`src/rtl/wb_master_pkg.sv`:
```
// Shared types and default widths for the Wishbone classic master bridge.
// Optional bus-wait timeout is enabled with macro WB_MASTER_TIMEOUT_EN.
package wb_master_pkg;

    localparam int unsigned WB_ADDR_W_DEF = 32;
    localparam int unsigned WB_DATA_W_DEF = 32;

    // Bridge control states: wait for command, run bus cycle, hold response
    typedef enum logic [1:0] {
        IDLE = 2'd0,
        BUS  = 2'd1,
        RESP = 2'd2
    } state_e;

endpackage

```
`src/rtl/wb_master_wdog.sv`:
```
// Bus-wait watchdog for wb_master_bridge (used only when WB_MASTER_TIMEOUT_EN
// is defined). Counts BUS cycles without ack and flags the cycle in which the
// count reaches LIMIT, so the bridge can abort on that same edge.
module wb_master_wdog #(
    parameter int unsigned LIMIT = 16
) (
    input  logic clk,
    input  logic rst,
    input  logic clear_i,
    input  logic cnt_en_i,
    output logic expired_o
);

    localparam logic [7:0] LAST = 8'(LIMIT - 1);

    logic [7:0] count_q;
    logic [7:0] count_d;

    // Next count: clear on entry to BUS, otherwise step once per un-acked BUS cycle
    always_comb begin
        count_d = count_q;
        if (clear_i) begin
            count_d = '0;
        end else if (cnt_en_i) begin
            count_d = count_q + 8'd1;
        end
    end

    // Count register with synchronous reset
    always_ff @(posedge clk) begin
        if (rst) begin
            count_q <= '0;
        end else begin
            count_q <= count_d;
        end
    end

    // Fires when this cycle's increment brings the count to LIMIT
    assign expired_o = cnt_en_i && !clear_i && (count_q == LAST);

endmodule

```
`src/rtl/wb_master_bridge.sv`:
```
// Command/response to Wishbone classic master bridge. One bus cycle per
// accepted command, no overlap; all outputs registered.
// Define WB_MASTER_TIMEOUT_EN to abort a bus cycle after TIMEOUT_CYCLES
// un-acked cycles with an error response.
module wb_master_bridge
    import wb_master_pkg::*;
#(
    parameter int unsigned ADDR_W         = WB_ADDR_W_DEF,
    parameter int unsigned DATA_W         = WB_DATA_W_DEF,
    parameter int unsigned TIMEOUT_CYCLES = 16
) (
    input  logic              clk,
    input  logic              rst,
    input  logic              cmd_valid,
    output logic              cmd_ready,
    input  logic              cmd_we,
    input  logic [ADDR_W-1:0] cmd_addr,
    input  logic [DATA_W-1:0] cmd_wdata,
    output logic              rsp_valid,
    input  logic              rsp_ready,
    output logic [DATA_W-1:0] rsp_rdata,
    output logic              rsp_err,
    output logic              wb_cyc,
    output logic              wb_stb,
    output logic              wb_we,
    output logic [ADDR_W-1:0] wb_addr,
    output logic [DATA_W-1:0] wb_data_o,
    input  logic [DATA_W-1:0] wb_data_i,
    input  logic              wb_ack
);

    if (TIMEOUT_CYCLES < 1 || TIMEOUT_CYCLES > 255) begin : g_bad_timeout
        $error("wb_master_bridge: TIMEOUT_CYCLES must be within 1..255");
    end

    state_e              state_q;
    logic                cmd_ready_q;
    logic                wb_cyc_q;
    logic                wb_stb_q;
    logic                wb_we_q;
    logic [ADDR_W-1:0]   wb_addr_q;
    logic [DATA_W-1:0]   wb_data_q;
    logic                rsp_valid_q;
    logic [DATA_W-1:0]   rsp_rdata_q;
    logic                rsp_err_q;

    logic                accept;
    logic                timeout_hit;

    assign accept = cmd_valid && cmd_ready_q;

`ifdef WB_MASTER_TIMEOUT_EN
    logic wait_cycle;
    assign wait_cycle = (state_q == BUS) && !wb_ack;

    wb_master_wdog #(
        .LIMIT (TIMEOUT_CYCLES)
    ) u_wdog (
        .clk       (clk),
        .rst       (rst),
        .clear_i   (accept),
        .cnt_en_i  (wait_cycle),
        .expired_o (timeout_hit)
    );
`else
    assign timeout_hit = 1'b0;
`endif

    // Control FSM; every output is a register updated here
    always_ff @(posedge clk) begin
        if (rst) begin
            state_q     <= IDLE;
            cmd_ready_q <= 1'b0;
            wb_cyc_q    <= 1'b0;
            wb_stb_q    <= 1'b0;
            wb_we_q     <= 1'b0;
            wb_addr_q   <= '0;
            wb_data_q   <= '0;
            rsp_valid_q <= 1'b0;
            rsp_rdata_q <= '0;
            rsp_err_q   <= 1'b0;
        end else begin
            case (state_q)
                IDLE: begin
                    cmd_ready_q <= 1'b1;
                    if (accept) begin
                        cmd_ready_q <= 1'b0;
                        wb_we_q     <= cmd_we;
                        wb_addr_q   <= cmd_addr;
                        wb_data_q   <= cmd_wdata;
                        wb_cyc_q    <= 1'b1;
                        wb_stb_q    <= 1'b1;
                        state_q     <= BUS;
                    end
                end
                BUS: begin
                    // Ack wins over a timeout expiring on the same edge
                    if (wb_ack) begin
                        wb_cyc_q    <= 1'b0;
                        wb_stb_q    <= 1'b0;
                        rsp_valid_q <= 1'b1;
                        rsp_rdata_q <= wb_we_q ? '0 : wb_data_i;
                        rsp_err_q   <= 1'b0;
                        state_q     <= RESP;
                    end else if (timeout_hit) begin
                        wb_cyc_q    <= 1'b0;
                        wb_stb_q    <= 1'b0;
                        rsp_valid_q <= 1'b1;
                        rsp_rdata_q <= '0;
                        rsp_err_q   <= 1'b1;
                        state_q     <= RESP;
                    end
                end
                RESP: begin
                    if (rsp_ready) begin
                        rsp_valid_q <= 1'b0;
                        rsp_err_q   <= 1'b0;
                        cmd_ready_q <= 1'b1;
                        state_q     <= IDLE;
                    end
                end
                default: begin
                    state_q <= IDLE;
                end
            endcase
        end
    end

    assign cmd_ready = cmd_ready_q;
    assign wb_cyc    = wb_cyc_q;
    assign wb_stb    = wb_stb_q;
    assign wb_we     = wb_we_q;
    assign wb_addr   = wb_addr_q;
    assign wb_data_o = wb_data_q;
    assign rsp_valid = rsp_valid_q;
    assign rsp_rdata = rsp_rdata_q;
    assign rsp_err   = rsp_err_q;

endmodule

```
`config.mk`:
```
export PLATFORM = asap7
export DESIGN_NAME = wb_master_bridge
export DESIGN_NICKNAME = d
export VERILOG_FILES = /design/src/rtl/wb_master_pkg.sv /design/src/rtl/wb_master_wdog.sv /design/src/rtl/wb_master_bridge.sv
export SDC_FILE = /design/constraint.sdc
export NUM_CORES = 1
export LEC_CHECK = 0
export BUFFER_PORTS_ARGS = -buffer_cell BUFx3_ASAP7_75t_R
export CAP_MARGIN = 0
export CORE_UTILIZATION = 50
export CORNER = BC
export CTS_BUF_LIST = BUFx4_ASAP7_75t_R BUFx8_ASAP7_75t_R BUFx16f_ASAP7_75t_R
export DETAILED_ROUTE_END_ITERATION = 16
export PLACE_DENSITY = 0.81
export SYNTH_ARGS = -nofsm -noshare
export SYNTH_HDL_FRONTEND = slang
export SYNTH_SLANG_ARGS = --single-unit
export TNS_END_PERCENT = 1
```
`constraint.sdc`:
```
# times in ps, capacitances in fF
create_clock -name clk -period 220 [get_ports clk]
set_input_delay 55 -clock clk [delete_from_list [all_inputs] [get_ports clk]]
set_output_delay 55 -clock clk [all_outputs]
set_load 1 [all_outputs]
```
-- Word-level counts from Yosys, hierarchy flattened
Index checks and enable logic that the tools add are counted.
- flip-flop bits (word level): 103
- bits in latches: 0
- memory bits (writable): 0
- memory bits (read-only): 0
- output and inout port bits: 102
- word-level logic and storage cells: 41
- memories kept: 0
- $add $sub $neg: 0
- multipliers: 0
- divide/modulo/power cells: 0
- order comparisons: 0
- equal/unequal tests: 5
- shift operators: 0
- muxes and demuxes: 16
- bitwise gates (word level): 0
- reductions and logical operators: 11
- operators by type and width (operator ; number):
    two-way mux 32 bit ; 2
    AND reduction 3 bit ; 3
    one-hot mux 1 bit (2 select lines) ; 4
    two-way mux 1 bit ; 6
    two-way mux 2 bit ; 3
    inequality test 2 bit, second input constant ; 3
    one-hot mux 2 bit (3 select lines) ; 1
    AND reduction 2 bit ; 3
    nonzero test 2 bit ; 3
    == test 2 x 1 -> 1 bit, second input constant ; 1
    == test 2 bit, second input constant ; 1
    logical NOT 2 bit ; 1
    logical AND 1 bit ; 1

-- Depth between registers and ports, before layout
Gate-level depths: netlist of the first run.
- depth in word-level cells: 3
- mapped depth: 6
- depth with buffers taken out: 3

-- Worst setup path before layout of the first run
OpenSTA, ideal clock, no wires.
- path kind: input -> register
- start: input rst
- end: register wb_addr_q[0] (netlist: wb_addr[0])
- arrival time: 154.1 ps
- data required time: 209.9 ps
- slack: 55.8 ps
- cell stages on the path: 5
- buffers on the path: 3
- cells stage by stage: BUFx3 -> INVx3 -> BUFx2 -> BUFx2 -> OA211x2
- RTL lines (item ; RTL line ; text):
    start, declared ; wb_master_bridge.sv:13 ; input logic rst,
    end signal, assigned ; wb_master_bridge.sv:89 ; wb_addr_q <= cmd_addr;
    end, declared ; wb_master_bridge.sv:41 ; logic [ADDR_W-1:0] wb_addr_q;
No word-level cell between the ends.

-- Worst setup path in the final report of the first run
- start: register wb_we_q (netlist: wb_we)
- end: output wb_we
- RTL lines (item ; RTL line ; text):
    start, declared ; wb_master_bridge.sv:40 ; logic wb_we_q;
    start signal, assigned ; wb_master_bridge.sv:88 ; wb_we_q <= cmd_we;
    end, declared ; wb_master_bridge.sv:25 ; output logic wb_we,
No word-level cell between the ends.

==> reports/qor.txt, run 1 <==
Mean area per synthesized cell = 0.127 sq um
Yosys warning count = 1
Count of final setup violators = 0
Post-Synthesis Cell Area = 69.3 sq um
Post-synthesis xor/xnor area fraction = 0%
Period minus WS final = 204 ps
RSZ-0062 raised after global routing = no
Post-route ant nets = 0
Worst path arrival time = 149 ps
Number of global-route vias before repair = 5645
Clock latency on the worst-skew pair = 49 ps
Drt wl/cell = 2.12 um
Max IR drop VDD = 6.39 mV
Worst path cell trace = BUFx3 -> INVx1 -> BUFx3
PD cells = 17600 mW/mm^2
Syn Nets = 648
Kind of start point of the critical path = register
Placer Congestion = 0.585
Worst path slowest cell = DFFHQNx1
Cells after synthesis = 546
Detailed Place HPWL = 1200 um
Unique masters post-synth = 26
Crit path max fanout = 33
Via/cell ratio = 7.38
CTS Buf Count = 9
Hold Crit Class = in -> reg
Number of DRC markers in iteration 0 = 201
Synth Register Bits = 102
Initial Utilization = 51.0%
Hold Fails Final Rpt = 0
Share of layout cells above drive strength 1 = 47.3%
Simple-gate share of the synthesized area = 25.1%
Sequential area share after synthesis = 42.9%
Worst rel slew slack = 67.5%
Critical Path RT = 165 ps
Leak = 0.0579 uW
Most frequent cells in the layout = BUFx3 (213), DFFHQNx1 (102), INVx1 (101)
Largest family of logic cells by synthesized area = simple AND/OR/NAND/NOR gates
H-tree depth = 3
CP most frequent cell = BUFx3
Setup Buffers After CTS = 0
Max-slew violation count = 0
Critical path capture point type = primary output
Tcrit/Tclk final = 92.8%
TritonRoute pass-1 iters = 4
Compound-Gate Fraction of Synth Area = 16.6%
Diodes inserted = 0
Die W = 13.8 um
Ports = 204
Clock buffer depth = 2
Slowest Stage Delay on Critical Path = 38 ps
Most common cell after layout, fill and taps aside = BUFx3
Post-CTS Hold Fix Bufs = 0
Clk sinks = 102
Final #Nets = 813
Clock transition at path regs = 21 ps
Worst slew pin tran = 104 ps
TritonCTS clock tree = built
Status = finished clean
Final Power = 1530 uW
Fin Setup TNS = 0 ps
Detailed Route WL = 1700 um
Gr usage total = 10.7%
Worst clock skew = 3.43 ps
Number of buffers added on ports = 202
Core box area = 136 sq um
Setup ws final = 15.9 ps
Worst Hold Margin = 23.9 ps
Largest net degree at the start of global routing = 67
DRC = 0
Total grt overflow = 0
Via count = 5920
First-pass GRT wire length = 2690 um
Place WS = 36.7 ps
Post-cts resize count = 0
Layout area overhead = 25.8%
Full die area = 190 sq um
Row cnt = 43
Kind of critical path = reg -> out
Chip height = 13.8 um
Max cap viols = 0
CTS root buf = BUFx4
Fmax = 4900 MHz
Post-synthesis adder-cell area fraction = 0%
[cells in the mapped netlist (all sizes together)]
master | instances | area [sq um]
OA21 | 1 | 0.102
DFFHQN | 102 | 29.7
AND4 | 2 | 0.204
AOI21 | 1 | 0.117
AND3 | 1 | 0.0875
AND5 | 32 | 3.73
AOI211 | 2 | 0.350
BUF | 67 | 5.92
OAI21 | 1 | 0.117
OR5 | 65 | 7.58
OA31 | 1 | 0.219
AO22 | 1 | 0.131
NOR2 | 32 | 2.80
TIELO | 1 | 0.0437
AND2 | 31 | 2.71
OA211 | 65 | 7.58
OR3 | 2 | 0.175
AO21 | 33 | 2.89
INV | 105 | 4.74
NAND2 | 1 | 0.0875
[power by group]
part           internal [uW]  switching (uW)  leakage, uW
sequential               771            19.4       0.0167
combinational            209             171       0.0402
clock                    137             228      0.00108
total                   1120             418       0.0579
[flip-flops by register name, indices dropped and copies added (netlist names)]
name	count
wb_stb	1
cmd_ready	1
wb_addr	32
rsp_valid	1
wb_we	1
state_q	2
wb_data_o	32
rsp_rdata	32
[kinds of logic (layout without fill, tap and decap cells)]
logic type	count (synthesis)	in the layout
and+or+nand+nor	166	166
AOI/OAI and AO/OA	105	105
buffers and inverters	172	342
other	1	1
DFF	102	102
[critical path: cells and delay by family (launching register included)]
kind / cells / cell delay, ps
buffers and inverters: 3 / 60
flip-flops: 1 / 38
[path summary, 6_finish.rpt]
kind / from / to / slack (ps) / cells past startpoint
worst min register to register: rsp_valid / rsp_valid / 46 / 1
worst min-delay path: rsp_ready / state_q[1] / 24 / 3
worst max-delay path: wb_we / wb_we / 16 / 3
worst max register to register: state_q[1] / rsp_rdata[4] / 36 / 4
[through the flow]
step                      instances  utilization [%]  cell area, sq um
after global placement          786             63.0              85.7
final                           802             64.1              87.2
after floorplan                 546                -              69.3
after CTS                       802             64.1              87.2
after detailed placement        786             63.0              85.7
after global routing            802             64.1              87.2
[routing by layer]
metal	vias up	wire length [um]	global-route usage, %
M7	-	0	0
M6	0	0	0
M5	0	113	5.32
M4	133	225	5.34
M3	504	774	19.6
M2	3014	586	22.5
M1	2269	-	-
[cell type report]
cell class | instances | area [sq um]
tap | 86 | 2.51
clock inverter | 5 | 0.292
sequential | 102 | 29.7
timing repair buffer | 221 | 19.8
tie | 1 | 0.0437
multi-input combinational | 271 | 28.9
fill | 734 | 48.8
clock buffer | 11 | 1.20
inverter | 105 | 4.74
(Power assumes the default switching activity.)
==> inputs of run 2 (changes only) <==
--- a/config.mk
+++ b/config.mk
@@ -9,7 +9,7 @@
 export CAP_MARGIN = 0
 export CORE_UTILIZATION = 50
 export CORNER = BC
-export CTS_BUF_LIST = BUFx4_ASAP7_75t_R BUFx8_ASAP7_75t_R BUFx16f_ASAP7_75t_R
+export CTS_BUF_LIST = BUFx8_ASAP7_75t_R BUFx16f_ASAP7_75t_R
 export DETAILED_ROUTE_END_ITERATION = 16
 export PLACE_DENSITY = 0.81
 export SYNTH_ARGS = -nofsm -noshare
==> reports/qor.txt, run 2 (same netlist as run 1, synthesis figures left out) <==
Crit path max fanout = 33 (unchanged)
Worst path slowest cell = DFFHQNx1
TritonCTS clock tree = built
Share of layout cells above drive strength 1 = 47.2% (-0.14 points)
Core box area = 136 sq um (unchanged)
Post-cts resize count = 0 (unchanged)
Most frequent cells in the layout = BUFx3 (213), INVx1 (102), DFFHQNx1 (102)
Placer Congestion = 0.585 (unchanged)
Final #Nets = 813 (unchanged)
Detailed Place HPWL = 1200 um (unchanged)
Number of global-route vias before repair = 5650 (+0.089%)
Status = finished clean
Drt wl/cell = 2.13 um (+0.41%)
Fmax = 5120 MHz (+4.5%)
Total grt overflow = 0 (unchanged)
RSZ-0062 raised after global routing = no
Number of buffers added on ports = 202 (unchanged)
WL M3 = 787 um (+1.7%)
M4 wire length = 228 um (+1.3%)
Wl on M2 = 576 um (-1.7%)
Layout area overhead = 26.6%
Clock transition at path regs = 15 ps (-6 ps)
Sequential Area = 29.7 sq um (unchanged)
Clk sinks = 102 (unchanged)
Worst path arrival time = 140 ps (-9 ps)
Largest net degree at the start of global routing = 67 (unchanged)
Hold Fails Final Rpt = 0 (unchanged)
Setup ws final = 24.7 ps (+8.80 ps)
CP most frequent cell = BUFx3
Worst clock skew = 3.31 ps (-0.114 ps)
Place WS = 36.7 ps (unchanged)
Via count = 5884 (-0.61%)
Top delay family on crit path = buffers and inverters
Via/cell ratio = 7.34 (-0.61%)
Max IR drop VDD = 7.26 mV (+14%)
CP Depth = 3 (unchanged)
Die W = 13.8 um (unchanged)
Worst path cell trace = BUFx3 -> INVx1 -> BUFx3
Initial Utilization = 51.0% (unchanged)
Worst rel slew slack = 68.5% (+1.0 points)
Critical path capture point type = primary output
Length in cells of the worst reg-to-reg path = 4 (unchanged)
Tcrit/Tclk final = 88.8% (-4.0 points)
Worst setup endpoint = wb_we
Critical Path RT = 165 ps (about the same)
Worst Hold Margin = 31.7 ps (+7.83 ps)
First-pass GRT wire length = 2700 um (+0.30%)
Row cnt = 43 (unchanged)
R2r endpoint = wb_data_o[25]
Clock latency on the worst-skew pair = 42 ps (-7 ps)
Kind of critical path = reg -> out
Setup Buffers After CTS = 0 (unchanged)
Gr usage total = 10.7% (+0.058 points)
Clock buffer depth = 2 (unchanged)
DRC = 0 (unchanged)
Fillers = 728 (-0.82%)
Leak = 0.0585 uW (+1.1%)
CTS Buf Count = 9 (unchanged)
Post-route ant nets = 0 (unchanged)
R2R setup slack = 36 ps (about the same)
Kind of start point of the critical path = register
Layout Utilization = 64.5% (+0.44 points)
Period minus WS final = 195 ps (-8.80 ps)
CP Launch Point = wb_we
Number of DRC markers in iteration 0 = 189 (-6.0%)
Post-CTS Hold Fix Bufs = 0 (unchanged)
TritonRoute pass-1 iters = 4 (unchanged)
Chip height = 13.8 um (unchanged)
Slowest Stage Delay on Critical Path = 36 ps (-2 ps)
Max-slew violation count = 0 (unchanged)
PD cells = 18500 mW/mm^2 (+5.1%)
Detailed Route WL = 1710 um (+0.41%)
H-tree depth = 3 (unchanged)
Hold Crit Class = in -> reg
CP Buf/Inv Count = 3 (unchanged)
Area occupied by multi-input gates = 28.9 sq um (unchanged)
Diodes inserted = 0 (unchanged)
Placed cell area = 85.7 sq um (unchanged)
Worst slew pin tran = 101 ps (-3.26 ps)
Fin Setup TNS = 0 ps (unchanged)
Count of final setup violators = 0 (unchanged)
Most common cell after layout, fill and taps aside = BUFx3
Max cap viols = 0 (unchanged)
R2R Path Start = state_q[1]
Layout Cell Area excl Fill = 87.8 sq um (+0.69%)
Ports = 204 (unchanged)
Full die area = 190 sq um (unchanged)
CTS root buf = BUFx8
run 2: worst min-delay path: stages:
cell and delay (ps):
BUFx3 11, OR3x1 13, AOI21x1 6
run 2: cell type report:
cell class	instances	area share, %
tie	1	0.0498
clock buffer	10	1.99
clock inverter	6	0.382
inverter	105	5.40
tap	86	2.86
sequential	102	33.9
timing repair buffer	221	22.6
multi-input combinational	271	32.9
run 2: worst min-delay path by stage:
| stage | endpoint | start | slack [ps] | depth (start not counted) |
|---|---|---|---|---|
| finish | state_q[1] | rsp_ready | 32 | 3 |
| CTS | state_q[1] | rsp_ready | 31 | 3 |
| global route | state_q[1] | rsp_ready | 31 | 3 |
| detailed placement | rsp_valid | rsp_valid | 45 | 1 |
| floorplan | rsp_valid | rsp_valid | 41 | 1 |
| global placement | rsp_valid | rsp_valid | 44 | 1 |
run 2: through the flow:
| step | instances | power (uW) |
|---|---|---|
| after floorplan | 546 | 1060 |
| after global placement | 786 | 1190 |
| after detailed placement | 786 | 1200 |
| after CTS | 802 | 1630 |
| after global routing | 802 | 1670 |
| final | 802 | 1620 |
run 2: report_power, final:
part | internal (uW) | total (uW) | switching (uW) | leakage (uW)
sequential | 776 | 795 | 19.3 | 0.0167
clock | 214 | 449 | 235 | 0.00170
combinational | 209 | 380 | 171 | 0.0402
run 2: layer usage:
layer,share of wire [%],track usage [%]
M7,0,0
M6,0,0
M5,6.6,5.45
M4,13,5.36
M3,46,19.7
M2,34,22.6
==> inputs of run 3 (changes only) <==
--- a/config.mk
+++ b/config.mk
@@ -7,6 +7,7 @@
 export LEC_CHECK = 0
 export BUFFER_PORTS_ARGS = -buffer_cell BUFx3_ASAP7_75t_R
 export CAP_MARGIN = 0
+export CORE_MARGIN = 1.2
 export CORE_UTILIZATION = 50
 export CORNER = BC
 export CTS_BUF_LIST = BUFx8_ASAP7_75t_R BUFx16f_ASAP7_75t_R
==> reports/qor.txt, run 3 (same netlist as run 1, synthesis figures left out) <==
Diodes inserted = 0 (unchanged)
Wl on M2 = 578 um (+0.35%)
M4 wire length = 242 um (+6.1%)
Slowest Stage Delay on Critical Path = 36 ps (about the same)
Full die area = 201 sq um (+5.9%)
Worst path slowest cell = DFFHQNx1
Period minus WS final = 195 ps (-0.0227 ps)
First-pass GRT wire length = 2680 um (-0.67%)
Clock latency on the worst-skew pair = 41 ps (about the same)
Worst slew pin tran = 125 ps (+23.9 ps)
Max IR drop VDD = 6.94 mV (-4.4%)
Hold Crit Class = in -> reg
Status = finished clean
Tcrit/Tclk final = 88.8% (about the same)
Sequential power share = 47.3% (-1.7 points)
Row cnt = 43 (unchanged)
Post-CTS Hold Fix Bufs = 0 (unchanged)
CTS Buf Count = 9 (unchanged)
Worst clock skew = 1.72 ps (-1.59 ps)
Layout Utilization = 64.4% (-0.11 points)
Drt wl/cell = 2.18 um (+2.6%)
Worst rel slew slack = 61.0% (-7.5 points)
Worst path cell trace = BUFx3 -> INVx1 -> BUFx3
Kind of critical path = reg -> out
Hold Fails Final Rpt = 0 (unchanged)
Post-route ant nets = 0 (unchanged)
Number of buffers added on ports = 202 (unchanged)
Clk pwr share = 30.3% (+2.7 points)
R2R setup slack = 32 ps (-4 ps)
RSZ-0062 raised after global routing = no
Fmax = 5120 MHz (about the same)
Total grt overflow = 0 (unchanged)
Crit path max fanout = 33 (unchanged)
CP most frequent cell = BUFx3
CP Launch Point = wb_we
Layout area overhead = 26.4%
Share of layout cells above drive strength 1 = 46.8% (-0.44 points)
Core box area = 136 sq um (unchanged)
Post-cts resize count = 0 (unchanged)
WL M3 = 785 um (-0.25%)
H-tree depth = 3 (unchanged)
Logic pwr share = 22.4% (-1.0 points)
Most common cell after layout, fill and taps aside = BUFx3
Clock buffer depth = 2 (unchanged)
Placed cell area = 85.2 sq um (-0.61%)
Detailed Place HPWL = 1210 um (+1.5%)
TritonCTS clock tree = built
Leak = 0.0584 uW (-0.28%)
Gr usage total = 10.4% (-0.37 points)
Detailed Route WL = 1740 um (+2.1%)
Fin Setup TNS = 0 ps (unchanged)
Final Power = 1680 uW (+3.5%)
Worst path arrival time = 140 ps (about the same)
Worst hold stages = 3 (unchanged)
Layout Cell Area excl Fill = 87.7 sq um (-0.17%)
P_int = 1250 uW (+4.6%)
Max-slew violation count = 0 (unchanged)
Max cap viols = 0 (unchanged)
Largest net degree at the start of global routing = 70 (+4.5%)
Chip height = 14.2 um (+2.9%)
Hold Path End = state_q[1]
Critical Path RT = 165 ps (about the same)
Final #Nets = 809 (-0.49%)
Ports = 204 (unchanged)
Via/cell ratio = 7.41 (+0.96%)
Number of DRC markers in iteration 0 = 114 (-40%)
Setup Buffers After CTS = 0 (unchanged)
Via count = 5911 (+0.46%)
R2R Path Start = state_q[1]
TritonRoute pass-1 iters = 4 (unchanged)
Top delay family on crit path = buffers and inverters
Placer Congestion = 0.552 (-5.7%)
Die W = 14.2 um (+2.9%)
PD cells = 19200 mW/mm^2 (+3.7%)
Length in cells of the worst reg-to-reg path = 3 (-1)
Clock transition at path regs = 14 ps (about the same)
CP Buf/Inv Count = 3 (unchanged)
R2r endpoint = wb_addr[19]
Sw Share = 25.4% (-0.75 points)
CTS root buf = BUFx8
Clk sinks = 102 (unchanged)
Number of global-route vias before repair = 5562 (-1.6%)
Kind of start point of the critical path = register
Critical path capture point type = primary output
Hold path start = rsp_ready
Count of final setup violators = 0 (unchanged)
DRC = 0 (unchanged)
Initial Utilization = 51.0% (unchanged)
Fillers = 702 (-3.6%)
P_sw = 427 uW (+0.54%)
Most frequent cells in the layout = BUFx3 (212), INVx1 (103), DFFHQNx1 (102)
-- run 3: changes by cell type in the layout (fill, tap and decap cells not counted) --
cell     change
BUFx16f      +1
BUFx3        -1
BUFx8        +1
INVx3        +1
BUFx6f       -3
INVx1        +1
INVx2        -4
-- run 3: worst reg2reg max path, stage by stage, from the launching register on --
cell	delay, ps
DFFHQNx1	55
INVx6	22
OR5x1	83
OA211x2	27
-- run 3: power by group through the flow --
stage	sequential [uW]	combinational, uW	clock (uW)
after floorplan	817	241	0
after global placement	818	372	0
after detailed placement	818	374	0
after CTS	796	376	512
after global routing	796	391	532
final	795	376	510
-- run 3: metrics by stage --
stage                     worst slack (ps)  hold slack (ps)  std cells
final                                 24.7             32.9        798
after global routing                  18.3             31.3        798
after CTS                             20.9             31.7        798
after detailed placement              35.1             43.0        782
after global placement                39.5             43.2        782
after floorplan                       55.8             41.5        546
-- run 3: worst max-delay path by stage --
stage / endpoint / slack, ps / cells past startpoint
after floorplan: wb_addr[0] / 56 / 5
after global placement: wb_addr[19] / 39 / 5
after detailed placement: rsp_rdata[6] / 35 / 4
after CTS: wb_we / 21 / 3
after global routing: wb_we / 18 / 3
final: wb_we / 25 / 3
-- run 3: final cells by class --
type | instances | area [sq um] | area share (%)
Sequential cell | 102 | 29.7 | 33.9
Multi-Input combinational cell | 271 | 28.9 | 33.0
Timing Repair Buffer | 217 | 19.3 | 22.0
Inverter | 105 | 4.74 | 5.41
Tap cell | 86 | 2.51 | 2.86
Clock buffer | 12 | 2.25 | 2.56
Clock inverter | 4 | 0.219 | 0.250
Tie cell | 1 | 0.0437 | 0.0499
-- run 3: metal layers --
| metal | track usage (%) | vias to the layer above |
|---|---|---|
| M1 | - | 2261 |
| M2 | 20.9 | 3024 |
| M3 | 19.3 | 487 |
| M4 | 5.80 | 135 |
| M5 | 5.29 | 2 |
| M6 | 0 | 2 |
| M7 | 0 | - |
